==> src/rtl/axi_lite_master_bridge.sv <==
// Single-outstanding load/store request port to single-beat AXI4 master bridge.
// Includes the AXI payload package; a watchdog turns a stalled slave into an error response.

package axi_pkg;
  localparam int unsigned AXI_AW  = 32;
  localparam int unsigned AXI_DW  = 32;
  localparam int unsigned AXI_SW  = AXI_DW / 8;
  localparam int unsigned AXI_IDW = 4;
  localparam int unsigned AXI_UW  = 1;

  localparam logic [1:0] AXI_RESP_OKAY   = 2'b00;
  localparam logic [1:0] AXI_RESP_SLVERR = 2'b10;
  localparam logic [1:0] AXI_RESP_DECERR = 2'b11;
  localparam logic [1:0] AXI_BURST_INCR  = 2'b01;

  typedef struct packed {
    logic [AXI_IDW-1:0] awid;
    logic [AXI_AW-1:0]  awaddr;
    logic [7:0]         awlen;
    logic [2:0]         awsize;
    logic [1:0]         awburst;
    logic               awlock;
    logic [3:0]         awcache;
    logic [2:0]         awprot;
    logic [3:0]         awqos;
    logic [3:0]         awregion;
    logic [AXI_UW-1:0]  awuser;
    logic               awvalid;
    logic [AXI_DW-1:0]  wdata;
    logic [AXI_SW-1:0]  wstrb;
    logic               wlast;
    logic [AXI_UW-1:0]  wuser;
    logic               wvalid;
    logic               bready;
    logic [AXI_IDW-1:0] arid;
    logic [AXI_AW-1:0]  araddr;
    logic [7:0]         arlen;
    logic [2:0]         arsize;
    logic [1:0]         arburst;
    logic               arlock;
    logic [3:0]         arcache;
    logic [2:0]         arprot;
    logic [3:0]         arqos;
    logic [3:0]         arregion;
    logic [AXI_UW-1:0]  aruser;
    logic               arvalid;
    logic               rready;
  } s_axi_mosi_t;

  typedef struct packed {
    logic               awready;
    logic               wready;
    logic [AXI_IDW-1:0] bid;
    logic [1:0]         bresp;
    logic [AXI_UW-1:0]  buser;
    logic               bvalid;
    logic               arready;
    logic [AXI_IDW-1:0] rid;
    logic [AXI_DW-1:0]  rdata;
    logic [1:0]         rresp;
    logic               rlast;
    logic [AXI_UW-1:0]  ruser;
    logic               rvalid;
  } s_axi_miso_t;
endpackage

module axi_lite_master_bridge
  import axi_pkg::*;
#(
  parameter int unsigned TIMEOUT_CYC = 1024,
  parameter int unsigned TW          = 16
) (
  input  logic        clk,
  input  logic        rst,
  input  logic        req_valid_i,
  output logic        req_ready_o,
  input  logic [31:0] req_addr_i,
  input  logic        req_we_i,
  input  logic [31:0] req_wdata_i,
  input  logic [3:0]  req_wstrb_i,
  input  logic [1:0]  req_size_i,
  output logic        rsp_valid_o,
  input  logic        rsp_ready_i,
  output logic [31:0] rsp_rdata_o,
  output logic        rsp_err_o,
  output logic        busy_o,
  output s_axi_mosi_t axi_mosi_o,
  input  s_axi_miso_t axi_miso_i
);

  typedef enum logic [2:0] {IDLE, WR, WR_B, RD_AR, RD_R, RSP} state_e;

  state_e        state_q, state_d;
  logic [31:0]   addr_q, addr_d;
  logic          we_q, we_d;
  logic [31:0]   wdata_q, wdata_d;
  logic [3:0]    wstrb_q, wstrb_d;
  logic [1:0]    size_q, size_d;
  logic          aw_done_q, aw_done_d;
  logic          w_done_q, w_done_d;
  logic [TW-1:0] wdog_q, wdog_d;
  logic [31:0]   rdata_q, rdata_d;
  logic          err_q, err_d;

  logic          timeout_c, aw_valid_c, w_valid_c, aw_hs_c, w_hs_c, wait_c;
  logic [31:0]   shifted_c, aligned_c;
  logic          unused_miso_c;

  always_ff @(posedge clk) begin
    if (rst) begin
      state_q   <= IDLE;
      addr_q    <= '0;
      we_q      <= 1'b0;
      wdata_q   <= '0;
      wstrb_q   <= '0;
      size_q    <= '0;
      aw_done_q <= 1'b0;
      w_done_q  <= 1'b0;
      wdog_q    <= '0;
      rdata_q   <= '0;
      err_q     <= 1'b0;
    end else begin
      state_q   <= state_d;
      addr_q    <= addr_d;
      we_q      <= we_d;
      wdata_q   <= wdata_d;
      wstrb_q   <= wstrb_d;
      size_q    <= size_d;
      aw_done_q <= aw_done_d;
      w_done_q  <= w_done_d;
      wdog_q    <= wdog_d;
      rdata_q   <= rdata_d;
      err_q     <= err_d;
    end
  end

  assign timeout_c  = (TIMEOUT_CYC != 0) && (wdog_q == TW'(TIMEOUT_CYC));
  assign aw_valid_c = (state_q == WR) && !aw_done_q && !timeout_c;
  assign w_valid_c  = (state_q == WR) && !w_done_q && !timeout_c;
  assign aw_hs_c    = aw_valid_c && axi_miso_i.awready;
  assign w_hs_c     = w_valid_c && axi_miso_i.wready;
  assign wait_c     = (state_q == WR) || (state_q == WR_B) ||
                      (state_q == RD_AR) || (state_q == RD_R);

  // Right-align the addressed lanes and zero everything above the access size.
  always_comb begin
    shifted_c = axi_miso_i.rdata >> {addr_q[1:0], 3'b000};
    case (size_q)
      2'd0:    aligned_c = {24'd0, shifted_c[7:0]};
      2'd1:    aligned_c = {16'd0, shifted_c[15:0]};
      default: aligned_c = shifted_c;
    endcase
  end

  always_comb begin
    state_d   = state_q;
    addr_d    = addr_q;
    we_d      = we_q;
    wdata_d   = wdata_q;
    wstrb_d   = wstrb_q;
    size_d    = size_q;
    aw_done_d = aw_done_q;
    w_done_d  = w_done_q;
    wdog_d    = wdog_q;
    rdata_d   = rdata_q;
    err_d     = err_q;

    case (state_q)
      IDLE: begin
        if (req_valid_i) begin
          addr_d    = req_addr_i;
          we_d      = req_we_i;
          wdata_d   = req_wdata_i;
          wstrb_d   = req_wstrb_i;
          size_d    = req_size_i;
          aw_done_d = 1'b0;
          w_done_d  = 1'b0;
          state_d   = req_we_i ? WR : RD_AR;
        end
      end
      WR: begin
        if (timeout_c) begin
          err_d   = 1'b1;
          rdata_d = '0;
          state_d = RSP;
        end else begin
          if (aw_hs_c) aw_done_d = 1'b1;
          if (w_hs_c)  w_done_d  = 1'b1;
          if ((aw_done_q || aw_hs_c) && (w_done_q || w_hs_c)) state_d = WR_B;
        end
      end
      WR_B: begin
        if (timeout_c) begin
          err_d   = 1'b1;
          rdata_d = '0;
          state_d = RSP;
        end else if (axi_miso_i.bvalid) begin
          err_d   = (axi_miso_i.bresp != AXI_RESP_OKAY);
          rdata_d = '0;
          state_d = RSP;
        end
      end
      RD_AR: begin
        if (timeout_c) begin
          err_d   = 1'b1;
          rdata_d = '0;
          state_d = RSP;
        end else if (axi_miso_i.arready) begin
          state_d = RD_R;
        end
      end
      RD_R: begin
        if (timeout_c) begin
          err_d   = 1'b1;
          rdata_d = '0;
          state_d = RSP;
        end else if (axi_miso_i.rvalid) begin
          err_d   = (axi_miso_i.rresp != AXI_RESP_OKAY);
          rdata_d = aligned_c;
          state_d = RSP;
        end
      end
      RSP: begin
        if (rsp_ready_i) state_d = IDLE;
      end
      default: state_d = IDLE;
    endcase

    // Any forward progress restarts the wait budget.
    if ((state_d != state_q) || aw_hs_c || w_hs_c) begin
      wdog_d = '0;
    end else if (wait_c) begin
      wdog_d = wdog_q + TW'(1);
    end
  end

  always_comb begin
    axi_mosi_o          = '0;
    axi_mosi_o.awaddr   = addr_q;
    axi_mosi_o.awlen    = 8'd0;
    axi_mosi_o.awsize   = 3'(size_q);
    axi_mosi_o.awburst  = AXI_BURST_INCR;
    axi_mosi_o.awvalid  = aw_valid_c;
    axi_mosi_o.wdata    = wdata_q;
    axi_mosi_o.wstrb    = wstrb_q;
    axi_mosi_o.wlast    = 1'b1;
    axi_mosi_o.wvalid   = w_valid_c;
    axi_mosi_o.bready   = (state_q == WR_B) && !timeout_c;
    axi_mosi_o.araddr   = addr_q;
    axi_mosi_o.arlen    = 8'd0;
    axi_mosi_o.arsize   = 3'(size_q);
    axi_mosi_o.arburst  = AXI_BURST_INCR;
    axi_mosi_o.arvalid  = (state_q == RD_AR) && !timeout_c;
    axi_mosi_o.rready   = (state_q == RD_R) && !timeout_c;
  end

  assign req_ready_o = (state_q == IDLE);
  assign busy_o      = (state_q != IDLE);
  assign rsp_valid_o = (state_q == RSP);
  assign rsp_rdata_o = rdata_q;
  assign rsp_err_o   = err_q;

  // IDs, user bits and rlast carry no information for single-beat, ID-0 traffic.
  assign unused_miso_c = ^{axi_miso_i.bid, axi_miso_i.buser, axi_miso_i.rid,
                           axi_miso_i.rlast, axi_miso_i.ruser, we_q};

endmodule

==> config.mk <==
export PLATFORM = ihp-sg13g2
export DESIGN_NAME = axi_lite_master_bridge
export DESIGN_NICKNAME = d
export VERILOG_FILES = /design/src/rtl/axi_lite_master_bridge.sv
export SDC_FILE = /design/constraint.sdc
export NUM_CORES = 1
export LEC_CHECK = 0
export BUFFER_PORTS_ARGS = -buffer_cell sg13g2_buf_2
export CAP_MARGIN = 20
export CORE_MARGIN = 20
export CORE_UTILIZATION = 50
export DETAILED_ROUTE_END_ITERATION = 10
export GPL_TIMING_DRIVEN = 0
export PLACE_DENSITY_LB_ADDON = 0.05
export SETUP_SLACK_MARGIN = 0.05
export SYNTH_ARGS = -nofsm -noshare
export SYNTH_HDL_FRONTEND = slang
export SYNTH_SLANG_ARGS = --single-unit
export TNS_END_PERCENT = 30
==> constraint.sdc <==
create_clock -name clk -period 1.4 [get_ports clk]
set_input_delay 0.07 -clock clk [delete_from_list [all_inputs] [get_ports clk]]
set_output_delay 0.07 -clock clk [all_outputs]
set_load 0.01 [all_outputs]
# [Word-level counts from Yosys, hierarchy flattened]
# Index checks and enable logic that the tools add are counted.
[classes] muxes=32 n_reduce_logical=33 n_shift=1 eq_ne=15 addsub=1
[op_table] op="$mux W32" n=5
[op_table] op="$pmux W32 S3" n=1
[op_table] op="$pmux W32 S2" n=1
[op_table] op="$shr A32 B5 Y32" n=1
[op_table] op="$mux W3" n=10
[op_table] op="$pmux W3 S6" n=1
[op_table] op="$add A16 B1 Y16 const B" n=1
[op_table] op="$eq A16 B11 Y1 const B" n=1
[op_table] op="$reduce_and A4 Y1" n=3
[op_table] op="$logic_and A1 B1 Y1" n=10
[op_table] op="$mux W1" n=10
[op_table] op="$ne A2 B2 Y1 const B" n=4
[op_table] op="$logic_or A1 B1 Y1" n=7
[op_table] op="$eq A3 B2 Y1 const B" n=2
[op_table] op="$eq A3 B3 Y1 const B" n=2
[op_table] op="$ne A3 B3 Y1 const B" n=2
[op_table] op="$reduce_bool A2 Y1" n=3
[op_table] op="$reduce_bool A3 Y1" n=2
[op_table] op="$pmux W1 S2" n=2
[op_table] op="$reduce_or A2 Y1" n=2
[op_table] op="$eq A3 B1 Y1 const B" n=1
[op_table] op="$logic_not A1 Y1" n=3
[op_table] op="$logic_not A3 Y1" n=1
[op_table] op="$ne A3 B3 Y1" n=1
[op_table] op="6 further kinds" n=6
[word_totals] input_bits=127 ff_bits=124

# [Longest topological paths before layout]
# Gate-level depths: netlist of the first run.
[logic_depth] word_depth=13 depth_mapped=9

# [Least setup slack after synthesis of the first run]
# OpenSTA, ideal clock, no wires.
[synth_timing] path_type="flip-flop to flip-flop" start="register state_q[0]" end="register wdog_q[11]" required_ns=1.280 arrival_time_ns=1.092 setup_time_ns=0.120 synth_period_minus_slack_ns=1.212 stages_incl_launch_ff=8 setup_slack_ns=0.188 cell_sequence="dfrbpq_1 > buf_8 > o21ai_1 > and4_1 > buf_8 > nand4_1 > xnor2_1 > and4_1"
[synth_via] elab_chain_len=13
[synth_lines] element="start: declaration" line_no="93" text="state_e state_q, state_d;"
[synth_lines] element="start signal: assignment" line_no="123" text="state_q <= state_d;"
[synth_lines] element="$eq A3 B1 Y1"
[synth_lines] element="$logic_and A1 B1 Y1 (on tied branches) (2 in a row)" line_no="138, 139"
[synth_lines] element="$logic_and A1 B1 Y1 (on tied branches)" line_no="140, 141"
[synth_lines] element="$logic_or A1 B1 Y1" line_no="189" text="if ((aw_done_q || aw_hs_c) && (w_done_q || w_hs_c)) state_d = WR_B;"
[synth_lines] element="$logic_and A1 B1 Y1" line_no="189"
[synth_lines] element="$mux W3" line_no="189"
[synth_lines] element="$mux W3" line_no="182" text="if (timeout_c) begin"
[synth_lines] element="$pmux W3 S6" line_no="168" text="case (state_q)"
[synth_lines] element="$ne A3 B3 Y1" line_no="230" text="if ((state_d != state_q) || aw_hs_c || w_hs_c) begin"
[synth_lines] element="$logic_or A1 B1 Y1 (2 in a row)" line_no="230"
[synth_lines] element="$reduce_or A2 Y1 (no source line)"
[synth_lines] element="end signal: assignment" line_no="131" text="wdog_q <= wdog_d;"
[synth_lines] element="end: declaration" line_no="101" text="logic [TW-1:0] wdog_q, wdog_d;"
# Several ways; a longest one is shown, not always the timed one.
# A chain may end at the register's enable or synchronous reset.

# [Worst setup path in the final report of the first run]
[layout_timing] start="register state_q[1]" end="register wdog_q[6]"
# Same word-level chain as after synthesis.

==> impl_metrics.json, run 1 <==
{
  "vias": 7895,
  "synth_commonest_cells": "nand2_1 (150), dfrbpq_1 (124), buf_1 (121)",
  "finClkSkew_ns": 0.006331,
  "yosysSeqAreaShare_pct": 47.55,
  "cpMostUsedCell": "buf_16",
  "p_int_uw": 9915,
  "finalNetCount": 1613,
  "synth.top_cell.area_share_pct": 47.55,
  "p_sw_uw": 2769,
  "synth_area_leaders": "dfrbpq_1 (48%), nand2_1 (8.5%), mux2_1 (7.1%)",
  "multi_input_area_sq_um": 5360,
  "worst_r2r_path_depth": 11,
  "synth_seq_cells": 124,
  "start_kind": "register",
  "fillers": 820,
  "place_congestion": 0.6447,
  "outcome": "finished, violations left",
  "critPathMaxStageDelay_ns": 0.18,
  "path_clk_slew_ns": 0.03,
  "setup_ws_ns": -0.06412,
  "ir_drop_v": 0.01466,
  "synth_top_area_cell": "dfrbpq_1",
  "drcViolationCount": 0,
  "critPathCaptureType": "register",
  "pre_cts_ws_ns": -0.3106,
  "grt-ovfl-total": 0,
  "ant_nets": 0,
  "floorplan.die_area_sq_um": 39940,
  "synth_cell_types": 34,
  "dpl.cell_count": 1316,
  "p_leak_uw": 0.4436,
  "drive_gt1_share_pct": 30.78,
  "r2r_start": "state_q[1]$_SDFF_PP0_",
  "clk_path_buf_depth": 3,
  "ys_warn_count": 1,
  "violations": "fanout limit, setup timing",
  "syn-instance-count": 820,
  "p_sw_share_pct": 21.83,
  "crit_chain": "buf_8 > buf_16 > buf_16 > and2_1 > a22oi_1 > nand3_1 > o21ai_1 > buf_4 > buf_8 > buf_16 > and4_1",
  "viasPerCell": 5.306,
  "grt_max_degree": 17,
  "core_area_sq_um": 24700,
  "powerDensity_nw_per_um2": 599.3,
  "start_util_pct": 51.73,
  "hp-class": "primary input to register",
  "syn_to_final_growth_pct": 65.64,
  "grt_pass1_vias": 7717,
  "finalSetupViolations": 19,
  "ff_latch_area_sq_um": 6096,
  "die_h_um": 199.9,
  "hold_start": "axi_miso_i[22]",
  "combPwrFrac_pct": 20.9,
  "final_cells": 1488,
  "chipWidth_um": 199.9,
  "worst_pin_slew_ns": 0.5413,
  "worstPathRequired_ns": 1.64,
  "hpwl_mm": 29.17,
  "arrival_ns": 1.71,
  "path_max_fanout": 8,
  "cts.sinks": 124,
  "postPlaceCellArea_sq_um": 16850,
  "rr_endpoint": "wdog_q[6]$_SDFFE_PP0P_",
  "rsz0062_at_grt": "true",
  "final_cell_area_sq_um": 21160,
  "finalHoldViolCount": 0,
  "r2r_setup_slack_ns": -0.06,
  "timing.fmax_mhz": 683.0,
  "ios": 338,
  "crit_path_top_delay_cell": "dfrbpq_2",
  "finalCriticalPeriod_ns": 1.464,
  "antenna_found_initial": 0,
  "crit_type": "register to register",
  "cap_violations": 0,
  "utilization_pct": 85.69,
  "tritoncts": "done",
  "routed_wl_mm": 42.77,
  "synth_area_sq_um": 12780,
  "maxSlewViolCount": 0,
  "diodes": 0,
  "seqPwrFrac_pct": 41.5,
  "taps": 0,
  "numCtsBuffers": 49,
  "fp-row-count": 41,
  "first_pass_iters": 4,
  "cts-root-buf": "buf_8",
  "drt-initial-drc-count": 497,
  "io_buffers": 260,
  "grt_pass1_wl_mm": 59.23,
  "clk_latency_ns": 0.37,
  "synth-main-ff-cell": "dfrbpq_1",
  "wl_per_cell_um": 28.74,
  "fin_crit_sh_pct": 104.6,
  "grt.total_usage_pct": 13.33,
  "drv_fanout": 1,
  "holdPathEnd": "rsp_rdata_o[9]$_SDFFE_PP0P_",
  "postSynthAreaPerCell_sq_um": 15.58,
  "fin_setup_tns_ns": -0.6155,
  "p_clk_share_pct": 37.6,
  "synthMostInstantiatedCell": "nand2_1",
  "relSlewSlack_pct": 78.41,
  "ctsHtreeMaxLevel": 5,
  "hold_depth": 4
}
[per-layer routing]
metal	up-vias	routed length, um	global-route usage (%)
Metal1	3878	-	-
Metal2	3635	22520	34.55
Metal3	378	17570	19.99
Metal4	4	2649	0.4478
Metal5	-	27	0
[per-stage QoR]
step / power, uW / hold WS [ns]
after floorplan: 6348 / 0.1758
after global placement: 6994 / 0.2404
after detailed placement: 7103 / 0.2431
after CTS: 12330 / 0.01247
after global routing: 13050 / 0.03389
final: 12680 / 0.04071
[worst max-delay path: cells and delay by family (launching register included)]
| family | cells | cell delay [ns] |
|---|---|---|
| AOI/OAI and AO/OA | 2 | 0.29 |
| buffers and inverters | 6 | 0.50 |
| DFF | 1 | 0.18 |
| and+or+nand+nor | 3 | 0.37 |
[logic make-up (layout without fill, tap and decap cells)]
| family | after synthesis | count (layout) | share of synthesized area, % |
|---|---|---|---|
| AO/OA/AOI/OAI | 125 | 125 | 9.326 |
| XOR/XNOR | 16 | 16 | 1.818 |
| buffers and inverters | 181 | 661 | 12.18 |
| flip-flops | 124 | 124 | 47.55 |
| multiplexers | 50 | 50 | 7.101 |
| other | 2 | 190 | 0.1136 |
| AND/OR/NAND/NOR | 322 | 322 | 21.91 |
[worst max path at each step]
stage                            start                      endpoint  slack [ns]  cells past startpoint
3_3_place_gp    wdog_q[3]$_SDFFE_PP0P_  rsp_rdata_o[13]$_SDFFE_PP0P_        0.02                      7
2_1_floorplan    state_q[0]$_SDFF_PP0_       wdog_q[11]$_SDFFE_PP0P_        0.19                      7
5_1_grt        wdog_q[14]$_SDFFE_PP0P_  rsp_rdata_o[26]$_SDFFE_PP0P_       -0.09                      9
3_5_place_dp    addr_q[0]$_SDFFE_PP0P_  rsp_rdata_o[30]$_SDFFE_PP0P_       -0.31                     10
6_report         state_q[1]$_SDFF_PP0_        wdog_q[6]$_SDFFE_PP0P_       -0.06                     11
4_1_cts         wdog_q[6]$_SDFFE_PP0P_                axi_mosi_o[69]       -0.01                      7
[area by class of cell]
cell class              count  share of cell area (%)
multi-input cells         513                   25.33
inverters                  17                  0.4544
tie cells                 190                   6.516
clock inverters             4                  0.1029
flip-flops and latches    124                   28.81
repair buffers            430                   23.59
clock buffers              49                   7.107
plain buffers             161                   8.093
[sequential cells by signal, summed over array words and instances, names as in the netlist, 2 cells and up]
signal       count
addr_q          32
rsp_rdata_o     32
wdata_q         32
wdog_q          16
wstrb_q          4
state_q          3
size_q           2
[placed cells by master (no fill, tap or decap), drive strengths merged, types with 9 or more instances in the layout]
cell type	count
buf	558
and4	19
mux2	50
nor2	27
nand2	151
xnor2	14
tiehi	127
inv	21
nor3	27
and2	20
dlygate4sd3	82
a22oi	14
nand3	9
nor2b	48
o21ai	9
a21oi	97
tielo	63
dfrbpq	124
[power by group through the flow]
stage / Clock, uW / Combinational (uW) / Sequential [uW]
finish: 4770 / 2660 / 5260
global route: 4950 / 2820 / 5280
CTS: 4770 / 2310 / 5250
detailed placement: 0 / 1820 / 5280
floorplan: 0 / 1050 / 5300
global placement: 0 / 1720 / 5270
[timing repair]
action                                  CTS  global route
hold buffers                             82             0
endpoints found under the setup margin  120           119
gates resized for setup                 110            65
pin swaps                                34            28
setup buffers                            23            17
endpoints found under the hold margin    82             0
Power figures use the tool's default switching activity.
==> inputs of run 2 (changes only) <==
Settings changed: CORE_ASPECT_RATIO from default to 1.4.
==> run 2 against run 1 <==
  * The flow still finishes with violations (fanout limit, setup timing)
  * Fmax up 0.34%
  * Clock-buffer cell count unchanged
  * Sequential cell count unchanged
  * Clock power about the same
  * Core utilization down 2.0 points
  * Register-to-register slack better by 0.03 ns
  * Critical path depth down 2
  * Worst hold slack worse by 0.018 ns
  * Clock skew about the same
  * Highest routed layer unchanged
==> impl_metrics.json, run 2 (same netlist as run 1, synthesis figures left out) <==
{
  "layout_commonest_cell": "buf_2",
  "clk_path_buf_depth": 3,
  "syn_to_final_growth_pct": 63.65,
  "ant_nets": 0,
  "relSlewSlack_pct": 81.91,
  "final_cell_mix": "buf_2 (290), buf_1 (168), nand2_1 (150), tiehi (127), dfrbpq_1 (114)",
  "drv_fanout": 1,
  "fp-row-count": 49,
  "ff_latch_area_sq_um": 6093,
  "hp-class": "primary input to register",
  "hpwl_mm": 29.48,
  "finalNetCount": 1619,
  "drcViolationCount": 0,
  "crit_path_top_delay_cell": "dfrbpq_2",
  "vias": 7924,
  "chipWidth_um": 175.1,
  "io_buffers": 260,
  "final_cells": 1494,
  "maxSlewViolCount": 0,
  "taps": 0,
  "first_pass_iters": 4,
  "floorplan.die_area_sq_um": 40120,
  "violations": "fanout limit, setup timing",
  "arrival_ns": 1.39,
  "die_h_um": 229.1,
  "finalSetupViolations": 19,
  "cts-root-buf": "buf_8",
  "cp_num_buf_inv": 5,
  "crit_chain": "buf_8 > buf_16 > buf_16 > nor2b_2 > nand2b_1 > buf_1 > a21oi_2 > and2_1 > buf_2",
  "place_congestion": 0.6521,
  "drive_gt1_share_pct": 29.59,
  "setup_ws_ns": -0.05920,
  "ir_drop_v": 0.01435,
  "crit_type": "register to output pin",
  "cap_violations": 0,
  "powerDensity_nw_per_um2": 599.9,
  "p_total_uw": 12540,
  "path_max_fanout": 6,
  "routed_wl_mm": 41.98,
  "cpMostUsedCell": "buf_16",
  "finalCriticalPeriod_ns": 1.459,
  "multi_input_area_sq_um": 5258,
  "clk_latency_ns": 0.36,
  "worst_pin_slew_ns": 0.4535,
  "worstPathRequired_ns": 1.33,
  "ctsHtreeMaxLevel": 5,
  "cts.sinks": 124,
  "ios": 338,
  "grt_max_degree": 17,
  "outcome": "finished, violations left",
  "metal4_length_mm": 2.451,
  "path_clk_slew_ns": 0.03,
  "core_area_sq_um": 24980,
  "fin_crit_sh_pct": 104.2,
  "wl_metal2_mm": 21.76,
  "finClkSkew_ns": 0.006656,
  "path_delay_family": "buffers and inverters",
  "start_kind": "register",
  "grt_pass1_wl_mm": 59.92,
  "numCtsBuffers": 49,
  "drt-initial-drc-count": 531,
  "metal3_length_mm": 17.74,
  "critPathCaptureType": "output pin",
  "grt_pass1_vias": 7985,
  "p_leak_uw": 0.4693,
  "finalHoldViolCount": 0,
  "routed.top_layer": "Metal5",
  "timing.fmax_mhz": 685.3,
  "grt.total_usage_pct": 13.58,
  "grt-ovfl-total": 0,
  "dpl.cell_count": 1316,
  "fillers": 866,
  "wl_per_cell_um": 28.10,
  "rsz0062_at_grt": "true",
  "critPathMaxStageDelay_ns": 0.19,
  "viasPerCell": 5.304,
  "antenna_found_initial": 0,
  "diodes": 0,
  "start_util_pct": 51.14,
  "tritoncts": "done"
}
==> run 2: repair_timing <==
action | CTS | global route
setup endpoints to repair | 118 | 123
gates cloned | 0 | 0
endpoints found under the hold margin | 78 | 1
pin swaps | 22 | 22
resized for setup | 83 | 61
setup buffers | 33 | 14
hold buffers | 79 | 1
==> run 2: final timing paths <==
check,start,to,slack (ns),depth (start not counted)
worst max-delay path,state_q[0]$_SDFF_PP0_,axi_mosi_o[69],-0.06,9
worst min-delay path,axi_miso_i[32],rsp_rdata_o[27]$_SDFFE_PP0P_,0.02,4
worst max register to register,state_q[0]$_SDFF_PP0_,state_q[0]$_SDFF_PP0_,-0.03,16
worst min register to register,wdata_q[7]$_SDFFE_PP0P_,wdata_q[7]$_SDFFE_PP0P_,0.30,2
==> run 2: tightest hold or removal path, delay by kind of cell <==
kind                   cells  cell delay (ns)
buffers and inverters      2             0.11
muxes                      1             0.12
and+or+nand+nor            1             0.05
==> run 2: where the power goes <==
group          internal [uW]  switching, uW  total (uW)
combinational           1280           1230        2520
sequential              5140            112        5250
clock                   3390           1380        4770
==> run 2: layer usage <==
metal   vias up  GRT usage [%]
Metal5        -              0
Metal4        5         0.6857
Metal1     3890              -
Metal3      338          19.91
Metal2     3691          35.83
==> run 2: area by class of cell <==
cell class / instances / share of cell area, %
tie: 190 / 6.595
inverter: 17 / 0.4599
clock inverter: 4 / 0.1041
clock buffer: 49 / 7.194
timing repair buffer: 435 / 23.35
buffer: 162 / 8.009
sequential: 124 / 29.14
multi-input combinational: 513 / 25.15
==> run 2: metrics by stage <==
stage               util (%)  setup slack, ns  TNS [ns]  hold slack, ns  instance area, sq um
floorplan                  -           0.1882         0          0.1758                 14140
global placement       66.05          0.02793         0          0.2404                 16500
detailed placement     67.44          -0.3891    -16.60          0.2440                 16850
CTS                    81.76          0.01689         0        0.001044                 20420
global route           83.70          -0.1430    -2.676       -0.003972                 20910
finish                 83.70         -0.05920   -0.3379         0.02302                 20910
==> inputs of run 3 (changes only) <==
Settings changed: CORE_UTILIZATION 50 to 51, CTS_BUF_LIST from default to sg13g2_buf_8.
==> run 3 against run 2 <==
  * The flow finishes with violations (fanout limit)
  * Clock-buffer cell count stayed put
  * Power down 8.1%
  * Sequential power about the same
  * Cell area shrank 2.9%
  * Combinational power decreased by 3%
  * Non-clock buffer count decreased by 22
  * Critical path type is now register to register
  * Highest routed layer unchanged
==> impl_metrics.json, run 3 (same netlist as run 1, synthesis figures left out) <==
{
  "outcome": "finished, violations left",
  "violations": "fanout limit",
  "path_clk_slew_ns": 0.02,
  "critPathCaptureType": "register",
  "drt-initial-drc-count": 511,
  "finalSetupViolations": 0,
  "taps": 0,
  "worstPathRequired_ns": 1.58,
  "chipWidth_um": 173.8,
  "start_util_pct": 52.77,
  "arrival_ns": 1.55,
  "postPlaceCellArea_sq_um": 16850,
  "grt_max_degree": 17,
  "r2r_setup_slack_ns": 0.03,
  "cap_violations": 0,
  "layout_commonest_cell": "buf_2",
  "finalHoldViolCount": 0,
  "io_buffers": 260,
  "clk_path_buf_depth": 3,
  "antenna_found_initial": 0,
  "worst_pin_slew_ns": 0.4053,
  "startpoint": "state_q[1]$_SDFF_PP0_",
  "numCtsBuffers": 49,
  "clk_latency_ns": 0.30,
  "finalNetCount": 1597,
  "worst_r2r_path_depth": 11,
  "core_area_sq_um": 24210,
  "r2r_start": "state_q[1]$_SDFF_PP0_",
  "utilization_pct": 83.83,
  "routed_wl_mm": 42.08,
  "crit_type": "register to register",
  "rr_endpoint": "rsp_rdata_o[29]$_SDFFE_PP0P_",
  "drcViolationCount": 0,
  "hpwl_mm": 29.91,
  "drive_gt1_share_pct": 29.69,
  "finClkSkew_ns": 0.008464,
  "tritoncts": "done",
  "cts.sinks": 124,
  "syn_to_final_growth_pct": 58.85,
  "floorplan.die_area_sq_um": 39490,
  "first_pass_iters": 4,
  "drv_fanout": 1,
  "vias": 7939,
  "grt_pass1_vias": 7699,
  "fin_crit_sh_pct": 97.84,
  "hp-class": "primary input to register",
  "cts-root-buf": "buf_8",
  "holdPathEnd": "rsp_rdata_o[30]$_SDFFE_PP0P_",
  "powerDensity_nw_per_um2": 568.1,
  "rsz0062_at_grt": "true",
  "timing.fmax_mhz": 730.0,
  "ios": 338,
  "wl_per_cell_um": 28.59,
  "hold_depth": 4,
  "final_cell_area_sq_um": 20300,
  "start_kind": "register",
  "die_h_um": 227.3,
  "viasPerCell": 5.393,
  "finalCriticalPeriod_ns": 1.370,
  "grt-ovfl-total": 0,
  "ir_drop_v": 0.01124,
  "ant_nets": 0,
  "fp-row-count": 48,
  "holdWs_ns": 0.05123,
  "maxSlewViolCount": 0,
  "place_congestion": 0.6544,
  "grt.total_usage_pct": 13.75,
  "hold_start": "axi_miso_i[35]",
  "diodes": 0,
  "path_max_fanout": 8,
  "relSlewSlack_pct": 83.84,
  "grt_pass1_wl_mm": 59.66,
  "final_cell_mix": "buf_2 (290), buf_1 (155), nand2_1 (147), tiehi (127), dfrbpq_1 (117)",
  "ctsHtreeMaxLevel": 5,
  "p_leak_uw": 0.4399
}
## run 3: final cells by class
cell class,count,area [sq um]
Multi-Input combinational cell,513,5262
Clock inverter,4,21.77
Fill cell,862,3915
Inverter,17,96.16
Timing Repair Buffer,413,4676
Clock buffer,49,1156
Sequential cell,124,6087
Tie cell,190,1379
Buffer,162,1618
## run 3: worst max-delay path, cell delays in order (launching register included)
cell      delay, ns
dfrbpq_1       0.18
buf_8          0.08
buf_4          0.07
buf_4          0.09
or2_1          0.11
a21oi_1        0.08
o21ai_1        0.07
buf_4          0.11
buf_8          0.09
buf_16         0.08
nor3_1         0.15
mux2_1         0.14
## run 3: worst max-delay path by stage
stage                                         to  slack [ns]  cells after the start
detailed placement  rsp_rdata_o[27]$_SDFFE_PP0P_       -0.33                     10
floorplan                wdog_q[11]$_SDFFE_PP0P_        0.19                      7
global placement     rsp_rdata_o[3]$_SDFFE_PP0P_        0.05                      8
CTS                 rsp_rdata_o[20]$_SDFFE_PP0P_        0.03                      9
global route                      axi_mosi_o[69]       -0.05                      9
finish              rsp_rdata_o[29]$_SDFFE_PP0P_        0.03                     11
## run 3: power by group
group | total [uW] | internal (uW) | switching, uW
sequential | 5250 | 5140 | 113
clock | 3820 | 2560 | 1260
combinational | 2450 | 1240 | 1210
total | 11500 | 8940 | 2590
## run 3: routing by layer
| layer | wire length, um | vias up | part of all wire (%) | global-route usage (%) |
|---|---|---|---|---|
| Metal4 | 2519 | 4 | 6.0 | 0.5093 |
| Metal5 | 13 | - | 0.031 | 0 |
| Metal2 | 22320 | 3715 | 53 | 37.23 |
| Metal3 | 17230 | 380 | 41 | 19.54 |
| Metal1 | - | 3840 | - | - |
## run 3: what timing repair did
item,4_1_cts,5_1_grt
setup buffers,18,14
hold buffers,73,0
resized for setup,75,71
pin swaps,12,19
endpoints found under the setup margin,111,121
cloned,0,0
hold endpoints to repair,73,0
## run 3: through the flow
| stage | setup TNS (ns) | total power, uW | worst slack, ns | cells |
|---|---|---|---|---|
| global route | -0.5673 | 11900 | -0.05192 | 1472 |
| finish | 0 | 11530 | 0.03021 | 1472 |
| global placement | 0 | 7001 | 0.04858 | 1268 |
| detailed placement | -14.80 | 7117 | -0.3306 | 1316 |
| CTS | 0 | 11190 | 0.02555 | 1459 |
| floorplan | 0 | 6348 | 0.1882 | 1008 |
